==> config.mk <==
export PLATFORM = asap7
export DESIGN_NAME = led_pwm_dimmer
export DESIGN_NICKNAME = d
export VERILOG_FILES = /design/src/rtl/led_pwm_dimmer.sv
export SDC_FILE = /design/constraint.sdc
export NUM_CORES = 1
export LEC_CHECK = 0
export BUFFER_PORTS_ARGS = -buffer_cell BUFx2_ASAP7_75t_R
export CAP_MARGIN = 20
export CORE_MARGIN = 1
export CORE_UTILIZATION = 30
export CORNER = WC
export DETAILED_ROUTE_END_ITERATION = 7
export PLACE_DENSITY_LB_ADDON = 0.05
export SYNTH_ARGS = -nofsm -noshare
export SYNTH_HDL_FRONTEND = slang
export SYNTH_SLANG_ARGS = --single-unit
==> constraint.sdc <==
# times in ps, capacitances in fF
create_clock -name clk -period 450 [get_ports clk]
set_clock_uncertainty 15 [all_clocks]
set_input_delay 67.5 -clock clk [delete_from_list [all_inputs] [get_ports clk]]
set_output_delay 67.5 -clock clk [all_outputs]
set_load 2 [all_outputs]
==> src/rtl/led_pwm_dimmer.sv <==
// LED PWM dimmer: takes single-cycle pulses from the up, down and on/off
// button edge detectors and drives the LED pin with a glitch-free PWM signal.
// Brightness follows a saturating setpoint and is ramped in and out one step
// per PWM period, so the LED soft-starts and soft-stops.
module led_pwm_dimmer #(
    parameter int CNT_W     = 8,
    parameter int STEP      = 16,
    parameter int INIT_DUTY = 128
) (
    input  logic             clk,
    input  logic             rst,
    input  logic             inc_i,
    input  logic             dec_i,
    input  logic             toggle_i,
    output logic             pwm_o,
    output logic [CNT_W-1:0] level_o,
    output logic             on_o,
    output logic             ramp_o
);

    typedef enum logic [1:0] {
        ST_OFF,
        ST_RAMP_UP,
        ST_ON,
        ST_RAMP_DN
    } state_t;

    localparam logic [CNT_W-1:0] MAX_N  = {CNT_W{1'b1}};
    localparam logic [CNT_W:0]   MAX_X  = {1'b0, MAX_N};
    localparam logic [CNT_W-1:0] STEP_N = CNT_W'(STEP);
    localparam logic [CNT_W:0]   STEP_X = {1'b0, STEP_N};
    localparam logic [CNT_W-1:0] INIT_N = CNT_W'(INIT_DUTY);

    state_t           state;
    state_t           state_next;
    state_t           state_eff;
    logic [CNT_W-1:0] cnt;
    logic [CNT_W-1:0] level;
    logic [CNT_W-1:0] level_next;
    logic [CNT_W-1:0] setpoint;
    logic [CNT_W-1:0] setpoint_next;
    logic [CNT_W:0]   level_x;
    logic [CNT_W:0]   setpoint_x;
    logic [CNT_W:0]   up_sum;
    logic [CNT_W:0]   sp_sum;
    logic             pe;

    // The period end marks the only moment the applied level may change, so
    // duty never changes in the middle of a PWM period.
    assign pe         = (cnt == MAX_N);
    assign level_x    = {1'b0, level};
    assign setpoint_x = {1'b0, setpoint};
    assign up_sum     = level_x + STEP_X;
    assign sp_sum     = setpoint_x + STEP_X;

    // Free-running PWM period counter; wraps naturally at the top value.
    always_ff @(posedge clk or posedge rst) begin
        if (rst) begin
            cnt <= '0;
        end else begin
            cnt <= cnt + 1'b1;
        end
    end

    // Registered PWM comparison keeps the LED pin free of decode glitches.
    always_ff @(posedge clk or posedge rst) begin
        if (rst) begin
            pwm_o <= 1'b0;
        end else begin
            pwm_o <= (cnt < level);
        end
    end

    // Setpoint arithmetic, saturating at both ends; opposing pulses cancel.
    always_comb begin
        setpoint_next = setpoint;
        if (inc_i && !dec_i) begin
            if (sp_sum > MAX_X) begin
                setpoint_next = MAX_N;
            end else begin
                setpoint_next = sp_sum[CNT_W-1:0];
            end
        end else if (dec_i && !inc_i) begin
            if (setpoint < STEP_N) begin
                setpoint_next = '0;
            end else begin
                setpoint_next = setpoint - STEP_N;
            end
        end
    end

    // Setpoint register; it keeps moving while the LED is off so the new
    // value is picked up at the next switch-on.
    always_ff @(posedge clk or posedge rst) begin
        if (rst) begin
            setpoint <= INIT_N;
        end else begin
            setpoint <= setpoint_next;
        end
    end

    // Ramp FSM: a toggle is applied first, then a period end updates the
    // level using the rule of the state just entered.
    always_comb begin
        state_eff = state;
        if (toggle_i) begin
            case (state)
                ST_OFF:     state_eff = ST_RAMP_UP;
                ST_RAMP_UP: state_eff = ST_RAMP_DN;
                ST_ON:      state_eff = ST_RAMP_DN;
                ST_RAMP_DN: state_eff = ST_RAMP_UP;
                default:    state_eff = ST_OFF;
            endcase
        end

        state_next = state_eff;
        level_next = level;

        if (pe) begin
            case (state_eff)
                ST_OFF: begin
                    level_next = '0;
                end
                ST_RAMP_UP: begin
                    if (up_sum >= setpoint_x) begin
                        level_next = setpoint;
                        state_next = ST_ON;
                    end else begin
                        level_next = up_sum[CNT_W-1:0];
                    end
                end
                ST_ON: begin
                    level_next = setpoint;
                end
                ST_RAMP_DN: begin
                    if (level_x <= STEP_X) begin
                        level_next = '0;
                        state_next = ST_OFF;
                    end else begin
                        level_next = level - STEP_N;
                    end
                end
                default: begin
                    level_next = '0;
                    state_next = ST_OFF;
                end
            endcase
        end
    end

    // State and applied-level registers.
    always_ff @(posedge clk or posedge rst) begin
        if (rst) begin
            state <= ST_OFF;
            level <= '0;
        end else begin
            state <= state_next;
            level <= level_next;
        end
    end

    // Status outputs decoded straight from the registered state.
    assign level_o = level;
    assign on_o    = (state != ST_OFF);
    assign ramp_o  = (state == ST_RAMP_UP) || (state == ST_RAMP_DN);

endmodule

Word level (Yosys, flattened, before mapping)

Cells that the tools add are included.

Flip-flop bits (word level): 27
Output and inout bits: 11
Input bits: 5
Logic and storage cells: 46

Eq/ne operators: 7
Muxes and demuxes: 13
Reduce and logical (&&, ||, !) cells: 11
$lt $le $gt $ge: 5
Add/subtract/negate cells: 5

Operators by type and width:

| kind                                                                              | count |
|---|---|
| 8-bit 2-to-1 mux                                                                  | 6 |
| 8-bit case mux with 4 select lines                                                | 1 |
| 8-bit by 5-bit adder with 9-bit output (second input constant)                    | 2 |
| 8-bit by 5-bit subtractor with 8-bit output (second input constant)               | 2 |
| 9-bit by 8-bit greater-or-equal comparator with 1-bit output                      | 1 |
| 9-bit by 8-bit greater-than comparator with 1-bit output (second input constant)  | 1 |
| 8-bit by 1-bit adder with 8-bit output (second input constant)                    | 1 |
| 2-bit equality test (second input constant)                                       | 4 |
| 8-bit equality test (second input constant)                                       | 1 |
| 8-bit by 5-bit less-or-equal comparator with 1-bit output (second input constant) | 1 |
| 8-bit by 5-bit less-than comparator with 1-bit output (second input constant)     | 1 |
| 8-bit less-than comparator                                                        | 1 |
| 2-bit 2-to-1 mux                                                                  | 4 |
| 2-bit case mux with 2 select lines                                                | 2 |
| 2-bit by 1-bit equality test with 1-bit output (second input constant)            | 2 |
| 2-bit zero test                                                                   | 2 |
| 2-bit nonzero test                                                                | 2 |
| 2-bit OR reduction                                                                | 2 |
| 1-bit logical AND                                                                 | 2 |
| 1-bit zero test                                                                   | 2 |
| 1-bit logical OR                                                                  | 1 |

Depth between registers and ports, before layout

Gate-level depths: netlist of the first run.

Depth in word-level cells: 7
Gate-level depth with buffers: 9
Gate-level depth less buffers: 8

Least setup slack after synthesis of the first run

Ideal clock, no wire load.

Path kind: register -> register
Start: register cnt[0]
End: register level[6], in the netlist level_o[6]
Stages on the path, launching flop included: 9
Data required time: 422.8 ps
Buffers on the path: 0
Library setup time: 12.2 ps
Path slack: -60.7 ps
Data arrival time: 483.5 ps
Path through: DFFASRHQNx1 OR4x1 OR4x1 NOR2x2 NAND2x2 AND3x1 AO21x1 AO221x1 OA22x2

Cells in the longest elaborated chain, start to end: 1

RTL lines:

| item                   | line | source |
|---|---|---|
| start, declared        | 37   | `logic [CNT_W-1:0] cnt;` |
| start signal, assigned | 61   | `cnt <= cnt + 1'b1;` |
| 8-bit equality test    | 50   | `assign pe = (cnt == MAX_N);` |
| end signal, assigned   | 158  | `level <= level_next;` |
| end, declared          | 38   | `logic [CNT_W-1:0] level;` |

No other way between the ends.
A chain may end at the register's enable or synchronous reset.

Final worst setup path of the first run

Start: register level[4], in the netlist level_o[4]
End: register level[6], in the netlist level_o[6]

Cells in the longest elaborated chain, start to end: 4
Elaborated cells on any way between the ends: 7
Those cells by class: add/sub (2); order compare (2); mux (3)

RTL lines:

| item                                                         | line | source |
|---|---|---|
| 8-bit by 5-bit adder with 9-bit output                       | 53   | `assign up_sum = level_x + STEP_X;` |
| 9-bit by 8-bit greater-or-equal comparator with 1-bit output | 125  | `if (up_sum >= setpoint_x) begin` |
| 8-bit 2-to-1 mux                                             | 125  |  |
| 8-bit case mux with 4 select lines (*)                       | 120  | `case (state_eff)` |

Mark *: on every way between the ends. The rest lies on a longest branch, timed or not.

==> results of run 1 <==
-- registers in the layout, indices dropped and copies added (netlist names) --
| register | cells |
|---|---|
| level_o | 5 |
| pwm_o | 1 |
| cnt | 8 |
| setpoint | 5 |
| state | 2 |
-- what timing repair did --
| item | CTS | global route |
|---|---|---|
| setup buffers | 5 | 2 |
| pin swaps | 9 | 1 |
| setup endpoints to repair | 8 | 10 |
| gates resized for setup | 9 | 3 |
-- routing by layer --
layer	track usage	vias up	share of wire
M7	0	-	0
M6	0	0	0
M5	0.01222	0	0.029
M4	0.01462	20	0.044
M3	0.1306	75	0.53
M2	0.1239	1081	0.39
M1	-	765	-
-- final timing paths --
path | endpoint | slack [ps] | cells after the start
hold / removal | setpoint[7] | 23 | 3
setup / recovery | level_o[6] | -68 | 8
hold reg to reg | level_o[2] | 88 | 2
setup reg to reg | level_o[6] | -68 | 8
max in group asynchronous | setpoint[7] | 309 | 3
min in group asynchronous | cnt[2] | 31 | 3
-- power groups by stage --
stage               Clock [mW]  Combinational [mW]  Sequential [mW]
global placement             0              0.0663           0.0436
global route            0.0287              0.0713           0.0428
detailed placement           0              0.0668           0.0437
CTS                     0.0275              0.0677           0.0426
floorplan                    0              0.0526           0.0441
finish                  0.0266              0.0680           0.0425
-- critical path: stages (launching register included) --
cell and delay, ps:
DFFASRHQNx1 122, BUFx3 46, OA21x2 37, OA21x2 35
OA33x2 72, OA21x2 51, AO221x1 49, AO221x1 48
OA22x2 40
-- cells by family (layout without fill, tap and decap cells) --
| kind of cell | count (synthesis) | in the layout |
|---|---|---|
| simple gates | 55 | 55 |
| flops | 21 | 21 |
| other cells | 1 | 21 |
| buf+inv | 30 | 95 |
| compound gates | 57 | 57 |
| fa+ha+maj | 5 | 5 |
| xor+xnor | 8 | 8 |
-- Yosys cell counts, drive strengths merged, types with 3 or more instances --
library cell,number
OAI21,8
XOR2,5
BUF,11
OR3,10
NOR2,9
AND3,9
OR2,6
DFFASRHQN,21
AO21,17
OR4,3
AO221,5
XNOR2,3
MAJ,5
OA211,3
INV,19
AND2,9
OA21,10
AOI21,4
NAND2,9
-- area by class of cell --
type | count | area (sq um) | share of cell area
multi-input cells | 125 | 13.62 | 0.4358
flip-flops and latches | 21 | 7.961 | 0.2548
repair buffers | 72 | 5.613 | 0.1797
well taps | 64 | 1.866 | 0.05973
tie cells | 21 | 0.9185 | 0.02940
inverters | 19 | 0.8456 | 0.02706
clock buffers | 4 | 0.4228 | 0.01353
-- through the flow --
step,worst slack (ps),hold slack (ps)
floorplan,-59.56,68.72
global placement,-60.31,91.15
detailed placement,-69.18,90.77
CTS,-68.45,21.27
global route,-78.38,20.13
finish,-67.66,23.08
==> flow_summary_export.csv, run 1 <==
group,metric,value,unit
die,start_util,0.3075,
pwr,swShare,0.3732,
logic_synthesis,synth_cell_types,33,
placed_design,placed_cell_area,29.96,sq um
routing,drtIter0Drc,63,
logic_synthesis,synth-compound-area-share,0.2773,
logic_synthesis,yosysSeqAreaShare,0.3425,
timing,setup_viol,7,
placed_design,place_inst,315,
logic_synthesis,synth_area,23.24,sq um
timing,final_hold_viol_count,0,
status,outcome,"finished, violations left",
logic_synthesis,synth_area_leader_cell,"DFFASRHQNx1",
worst_setup_path,arrival,574,ps
logic_synthesis,synthTopCellsByArea,"DFFASRHQNx1 (34%), AO21x1 (6.4%), OA21x2 (4.4%)",
global_routing,grt_usage,0.05852,
logic_synthesis,yosys_warnings,1,
global_routing,grt_pass1_wl,859,um
final_layout,layout.cells.most_common,"BUFx2",
logic_synthesis,syn_area_per_cell,0.1313,sq um
pwr,p_switching,0.05117,mW
clock_network,hold_buffers,0,
timing,timing.final.crit_period,517.7,ps
logic_synthesis,synthSimpleGateAreaFrac,0.2202,
timing,period_share,1.150,
timing,max_freq,1932,MHz
logic_synthesis,synth-seq-cells,21,
worst_setup_path,worstPathRequired,507,ps
logic_synthesis,yosys.area.top_type_share,0.3425,
status,violations,"negative setup slack",
timing,setup_tns,-362.8,ps
clock_network,worstSkewPairLatency,72,ps
routing,drc,0,
logic_synthesis,synth_fa_ha_area_frac,0.02823,
timing,slew_headroom,0.5204,
clock_network,cts.root.buffer_cell,"BUFx2",
final_layout,final_cells,326,
min_path,hp-class,"in2reg",
final_layout,synthToLayoutAreaGrowth,34.44,%
final_layout,layout.nets,268,
worst_setup_path,end_kind,"flip-flop",
pwr,p_leak,411.4,nW
clock_network,cts_tree,"done",
job,maxCapViolCount,0,
worst_setup_path,startpoint,"level_o[4]",
routing,drt_first_pass_iters,3,
worst_setup_path,crit_path_start_kind,"flip-flop",
routing,finalWirelength,522,um
final_layout,diodes,0,
min_path,min_from,"dec_i",
logic_synthesis,yosys_most_used_dff,"DFFASRHQNx1",
pwr,power_frac_comb,0.496,
die,fp.coreArea,75.58,sq um
timing,slew_violations,0,
final_layout,most-common-layout-cells,"BUFx2 (62), DFFASRHQNx1 (21), TIEHIx1 (21), INVx1 (18), AO21x1 (17)",
logic_synthesis,synthXorXnorAreaFrac,0.05521,
final_layout,drive_gt1_frac,0.4809,
worst_setup_path,r2r-start,"level_o[4]",
routing,wl_per_cell,1.601,um
routing,wl_m2,205,um
pwr,power,0.1371,mW
die,die_x,10.80,um
die,fp.dieH,10.80,um
clock_network,clk_pin_slew,59,ps
logic_synthesis,syn_inst,177,
worst_setup_path,critPathKind,"reg2reg",
pwr,p_int,0.08552,mW
logic_synthesis,synth_comb_area_leader,"compound AO/OA/AOI/OAI gates",
logic_synthesis,async_flop_share,1.000,
routing,via_per_inst,5.954,
final_layout,finalInstanceArea,31.24,sq um
final_layout,final_core_util,0.4134,
routing,dr_wl_m3,278,um
timing,setup_slack,-67.66,ps
pwr,seqPwrFrac,0.310,
final_layout,nFillCells,387,
worst_setup_path,path_max_fanout,4,
die,ios,16,
timing,max_slew.worst_pin.slew,153.5,ps
routing,wl_m4,23,um
die,dieArea,116.7,sq um
die,num_rows,32,
pwr,p_per_area,4388,nW/um^2
clock_network,clk_path_buf_depth,2,
routing,vias,1941,
clock_network,clock_sinks,21,
placed_design,place.gp.congestion,0.5440,
global_routing,grt_max_degree,22,
pwr,vdd_drop_max,1065,uV
clock_network,htree_levels,1,
pwr,p_clk_frac,0.194,
placed_design,io_buffers,15,
routing,drtAntennaViolNets,0,
placed_design,dpl.hpwl,417.6,um
timing,rsz0062_at_grt,"true",
global_routing,grt_pass1_vias,1917,
clock_network,cts_buffers,3,
global_routing,overflow,0,
Power figures use the tool's default switching activity.
==> run 2: changes to the inputs <==
--- a/config.mk
+++ b/config.mk
@@ -8,10 +8,11 @@
 export BUFFER_PORTS_ARGS = -buffer_cell BUFx2_ASAP7_75t_R
 export CAP_MARGIN = 20
 export CORE_MARGIN = 1
-export CORE_UTILIZATION = 30
+export CORE_UTILIZATION = 25
 export CORNER = WC
 export DETAILED_ROUTE_END_ITERATION = 7
 export PLACE_DENSITY_LB_ADDON = 0.05
+export SETUP_SLACK_MARGIN = 10.0
 export SYNTH_ARGS = -nofsm -noshare
 export SYNTH_HDL_FRONTEND = slang
 export SYNTH_SLANG_ARGS = --single-unit
==> constraint.sdc (replaced) <==
# times in ps, capacitances in fF
create_clock -name clk -period 660 [get_ports clk]
set_clock_uncertainty 15 [all_clocks]
set_input_delay 99 -clock clk [delete_from_list [all_inputs] [get_ports clk]]
set_output_delay 99 -clock clk [all_outputs]
set_load 2 [all_outputs]
==> run 2 against run 1 <==
Effect of this change:
- the run now ends clean
- final area down 14%
- critical path depth did not move
- count of clock-buffer cells in the layout did not move
- largest cell class unchanged
- flip-flop and latch count unchanged
- final cell count decreased by 15%
- fmax down 8.0%
==> flow_summary_export.csv, run 2 (synthesis gave the netlist of run 1 again) <==
group,metric,value,unit
global_routing,grt_pass1_wl,782,um
clock_network,cts_tree,"done",
final_layout,drive_gt1_frac,0.3317,
status,outcome,"finished, final reports clean",
placed_design,dpl.hpwl,381,um
routing,wl_per_cell,1.694,um
routing,drtIter0Drc,75,
worst_setup_path,critPathSlowestCell,"DFFASRHQNx1",
timing,max_freq,1777,MHz
routing,wl_m4,21,um
final_layout,largest_register_ffs,8,
global_routing,grt_pass1_vias,1583,
placed_design,place.gp.congestion,0.5514,
final_layout,top_register,"cnt",
timing,slew_headroom,0.5371,
final_layout,layout.cells.most_common,"BUFx2",
final_layout,nFillCells,457,
job,maxCapViolCount,0,
global_routing,overflow,0,
timing,period_share,0.8528,
final_layout,synthToLayoutAreaGrowth,15.56,%
final_layout,diodes,0,
clock_network,cts_buffers,3,
clock_network,post_cts.resized_instances,0,
die,start_util,0.2559,
timing,slew_violations,0,
worst_setup_path,startpoint,"level_o[5]",
die,fp.dieH,11.64,um
routing,finalWirelength,471,um
routing,vias,1709,
routing,top_layer_used,"M5",
timing,setup_tns,0,ps
clock_network,worstSkewPairLatency,71,ps
worst_setup_path,path_max_fanout,10,
routing,wl_m2,192,um
worst_setup_path,worstPathRequired,721,ps
clock_network,post-cts-setup-buffer-count,0,
worst_setup_path,critPathKind,"reg2reg",
clock_network,clk_pin_slew,56,ps
worst_setup_path,crit_path_cell_trace,"OR2x6, AND2x4, OA21x2, OA33x2, OA21x2, AO221x1, AO221x1, OA22x2",
final_layout,most-common-layout-cells,"BUFx2 (22), DFFASRHQNx1 (21), TIEHIx1 (21), INVx1 (19), AO21x1 (17)",
pwr,p_leak,294.2,nW
global_routing,grt_usage,0.04402,
final_layout,layout.nets,214,
worst_setup_path,r2r-start,"level_o[5]",
timing,max_slew.worst_pin.slew,148.1,ps
timing,timing.final.crit_period,562.8,ps
global_routing,grt_max_degree,12,
clock_network,clk_path_buf_depth,2,
routing,drtAntennaViolNets,0,
die,fp.coreArea,90.83,sq um
pwr,p_per_area,3084,nW/um^2
die,ios,16,
worst_setup_path,crit_path_start_kind,"flip-flop",
die,num_rows,35,
min_path,hp-class,"in2async",
die,dieArea,135.5,sq um
pwr,power,0.08282,mW
clock_network,clock_sinks,21,
worst_setup_path,arrival,624,ps
routing,via_per_inst,6.147,
pwr,vdd_drop_max,1018,uV
die,die_x,11.64,um
routing,drc,0,
placed_design,io_buffers,15,
timing,setup_viol,0,
worst_setup_path,max_stage_delay,154,ps
timing,final_hold_viol_count,0,
worst_setup_path,end_kind,"flip-flop",
routing,drt_first_pass_iters,3,
timing,hold_slack,37.21,ps
clock_network,htree_levels,1,
clock_network,hold_buffers,0,
timing,rsz0062_at_grt,"false",
routing,dr_wl_m3,244,um
clock_network,cts.root.buffer_cell,"BUFx2",
[run 2: cell count changes in the layout (fill, tap and decap cells not counted)]
cell / delta
BUFx10: -1
BUFx2: -40
NAND2x1: +1
INVx2: -1
NOR2x2: -1
BUFx4f: -2
INVx1: +1
NOR2x1: +1
NAND2x2: -1
BUFx3: -9
BUFx6f: -2
[run 2: per-layer routing]
| layer | up-vias | track usage |
|---|---|---|
| M1 | 657 | - |
| M2 | 977 | 0.09906 |
| M3 | 61 | 0.09213 |
| M4 | 14 | 0.01242 |
| M5 | 0 | 0.009489 |
| M6 | 0 | 0 |
| M7 | - | 0 |
[run 2: path summary, 6_finish.rpt]
check | slack [ps] | cells after the start | end
max | 97 | 8 | level_o[6]
min | 37 | 2 | setpoint[2]
max reg2reg | 97 | 8 | level_o[6]
min reg2reg | 77 | 1 | level_o[2]
max in group asynchronous | 440 | 3 | setpoint[7]
min in group clk | 55 | 3 | setpoint[7]
[run 2: where the power goes]
| part | total, mW | internal, mW | switching, mW |
|---|---|---|---|
| Clock | 0.0138 | 0.00481 | 0.00895 |
| Sequential | 0.0325 | 0.0272 | 0.00524 |
| Combinational | 0.0366 | 0.0183 | 0.0180 |
[run 2: final cells by class]
type                            instances  area, sq um  share of cell area
Multi-Input combinational cell        125        13.50              0.5027
Tap cell                               70        2.041             0.07600
Inverter                               19       0.8311             0.03094
Clock buffer                            4       0.2916             0.01086
Timing Repair Buffer                   18        1.312             0.04886
Sequential cell                        21        7.961              0.2964
Tie cell                               21       0.9185             0.03420
[run 2: worst max-delay path, delay by kind of cell (launching register included)]
kind             cells  cell delay, ps
AO/OA/AOI/OAI        6             299
AND/OR/NAND/NOR      2              96
flip-flops           1             154
[run 2: through the flow]
stage	instances	utilization	setup slack, ps	area, sq um
floorplan	197	-	149.3	24.12
global placement	274	0.2925	106.9	26.56
detailed placement	274	0.2925	101.2	26.56
CTS	278	0.2957	100.1	26.86
global route	278	0.2957	83.23	26.86
finish	278	0.2957	97.15	26.86
==> run 3: changes to the inputs <==
--- a/config.mk
+++ b/config.mk
@@ -7,6 +7,7 @@
 export LEC_CHECK = 0
 export BUFFER_PORTS_ARGS = -buffer_cell BUFx2_ASAP7_75t_R
 export CAP_MARGIN = 20
+export CORE_ASPECT_RATIO = 1.5
 export CORE_MARGIN = 1
 export CORE_UTILIZATION = 25
 export CORNER = WC
==> run 3 against run 2 <==
Effect of this change:
- final cell count increased by 5.8%
- die area rose by 0.59%
- hold slack lost 9.0 ps
- final area rose by 2.6%
- register-to-register slack improved by 5 ps
- highest routed layer unchanged
==> flow_summary_export.csv, run 3 (synthesis gave the netlist of run 1 again) <==
group,metric,value,unit
job,maxCapViolCount,0,
routing,drtAntennaViolNets,0,
pwr,power_frac_comb,0.408,
timing,setup_tns,0,ps
placed_design,io_buffers,15,
clock_network,cts_buffers,3,
worst_setup_path,crit_path_start_kind,"flip-flop",
die,fp.dieH,13.81,um
worst_setup_path,critPathKind,"reg2reg",
routing,vias,1741,
worst_setup_path,arrival,617,ps
timing,rsz0062_at_grt,"false",
pwr,p_leak,299.6,nW
min_path,hp-class,"in2async",
clock_network,post_cts.resized_instances,0,
timing,slew_violations,0,
pwr,seqPwrFrac,0.359,
final_layout,top_register,"cnt",
clock_network,cts.root.buffer_cell,"BUFx4",
pwr,p_per_area,3318,nW/um^2
timing,timing.final.crit_period,558.1,ps
routing,via_per_inst,5.922,
clock_network,worstSkewPairLatency,77,ps
final_layout,synthToLayoutAreaGrowth,18.50,%
clock_network,clk_path_buf_depth,2,
pwr,p_switching,0.03408,mW
die,dieArea,136.3,sq um
routing,drc,0,
worst_setup_path,end_kind,"flip-flop",
routing,drt_first_pass_iters,2,
status,outcome,"finished, final reports clean",
die,ios,16,
routing,top_layer_used,"M5",
routing,dr_wl_m3,311,um
global_routing,overflow,0,
pwr,swShare,0.3730,
routing,finalWirelength,527,um
final_layout,diodes,0,
die,num_rows,43,
global_routing,grt_max_degree,14,
timing,slew_headroom,0.5350,
global_routing,grt_pass1_vias,1673,
die,die_x,9.872,um
pwr,vdd_drop_max,734.7,uV
routing,wl_m4,21,um
worst_setup_path,worstReg2RegEnd,"level_o[6]",
final_layout,drive_gt1_frac,0.3317,
pwr,p_clk_frac,0.233,
worst_setup_path,worstPathRequired,719,ps
die,start_util,0.2557,
pwr,p_int,0.05699,mW
global_routing,grt_pass1_wl,836,um
timing,setup_viol,0,
final_layout,largest_register_ffs,8,
clock_network,htree_levels,1,
timing,final_hold_viol_count,0,
global_routing,grt_usage,0.04829,
worst_setup_path,path_max_fanout,10,
worst_setup_path,ff2ff_setup_slack,102,ps
clock_network,clock_sinks,21,
final_layout,final_core_util,0.3030,
clock_network,cts_tree,"done",
placed_design,dpl.hpwl,421.8,um
clock_network,hold_buffers,0,
worst_setup_path,r2r-start,"level_o[5]",
routing,wl_per_cell,1.793,um
final_layout,layout.nets,214,
clock_network,clk_pin_slew,39,ps
final_layout,most-common-layout-cells,"DFFASRHQNx1 (21), TIEHIx1 (21), INVx1 (19), BUFx2 (18), AO21x1 (17)",
timing,max_freq,1792,MHz
routing,drtIter0Drc,38,
clock_network,post-cts-setup-buffer-count,0,
timing,max_slew.worst_pin.slew,148.8,ps
timing,period_share,0.8456,
die,fp.coreArea,90.91,sq um
worst_setup_path,worst-r2r-cell-count,8,
routing,wl_m2,178,um
placed_design,place.gp.congestion,0.5226,
[run 3: per-layer routing]
metal / track usage / vias up
M3: 0.1204 / 59
M5: 0.01471 / 0
M1: - / 657
M7: 0 / -
M6: 0 / 0
M2: 0.08565 / 1008
M4: 0.008897 / 17
[run 3: how the worst max path moves through the flow]
stage,start,endpoint,slack [ps],cells past startpoint
2_1_floorplan,cnt[0],level_o[6],149,8
3_3_place_gp,level_o[5],level_o[7],107,8
3_5_place_dp,level_o[5],level_o[7],103,8
4_1_cts,level_o[5],level_o[6],101,8
5_1_grt,level_o[5],level_o[7],89,8
6_report,level_o[5],level_o[6],102,8
[run 3: final cells by class]
cell class / count / area [sq um]
clock buffers: 4 / 0.5103
fillers: 454 / 63.36
inverters: 19 / 0.8311
multi-input cells: 125 / 13.50
flip-flops and latches: 21 / 7.961
well taps: 86 / 2.508
tie cells: 21 / 0.9185
repair buffers: 18 / 1.312
[run 3: power groups by stage]
stage               Clock (mW)  Combinational [mW]  Sequential (mW)
finish                  0.0213              0.0373           0.0328
global route            0.0226              0.0391           0.0331
CTS                     0.0219              0.0373           0.0329
detailed placement           0              0.0371           0.0335
global placement             0              0.0368           0.0336
floorplan                    0              0.0360           0.0301
[run 3: stage by stage]
| step | power [mW] | worst slack, ps | cell area, sq um | std cells | hold WS [ps] |
|---|---|---|---|---|---|
| 6_report | 0.09138 | 101.9 | 27.54 | 294 | 28.22 |
| 5_1_grt | 0.09478 | 88.78 | 27.54 | 294 | 30.85 |
| 4_1_cts | 0.09201 | 100.7 | 27.54 | 294 | 30.75 |
| 3_5_place_dp | 0.07063 | 103.3 | 27.03 | 290 | 76.22 |
| 3_3_place_gp | 0.07035 | 106.5 | 27.03 | 290 | 79.87 |
| 2_1_floorplan | 0.06604 | 149.3 | 24.12 | 197 | 70.05 |
[run 3: critical path, stage by stage, from the launching register on]
cell and delay, ps:
DFFASRHQNx1 148, OR2x6 65, AND2x4 29, OA21x2 35
OA33x2 68, OA21x2 57, AO221x1 50, AO221x1 46
OA22x2 41
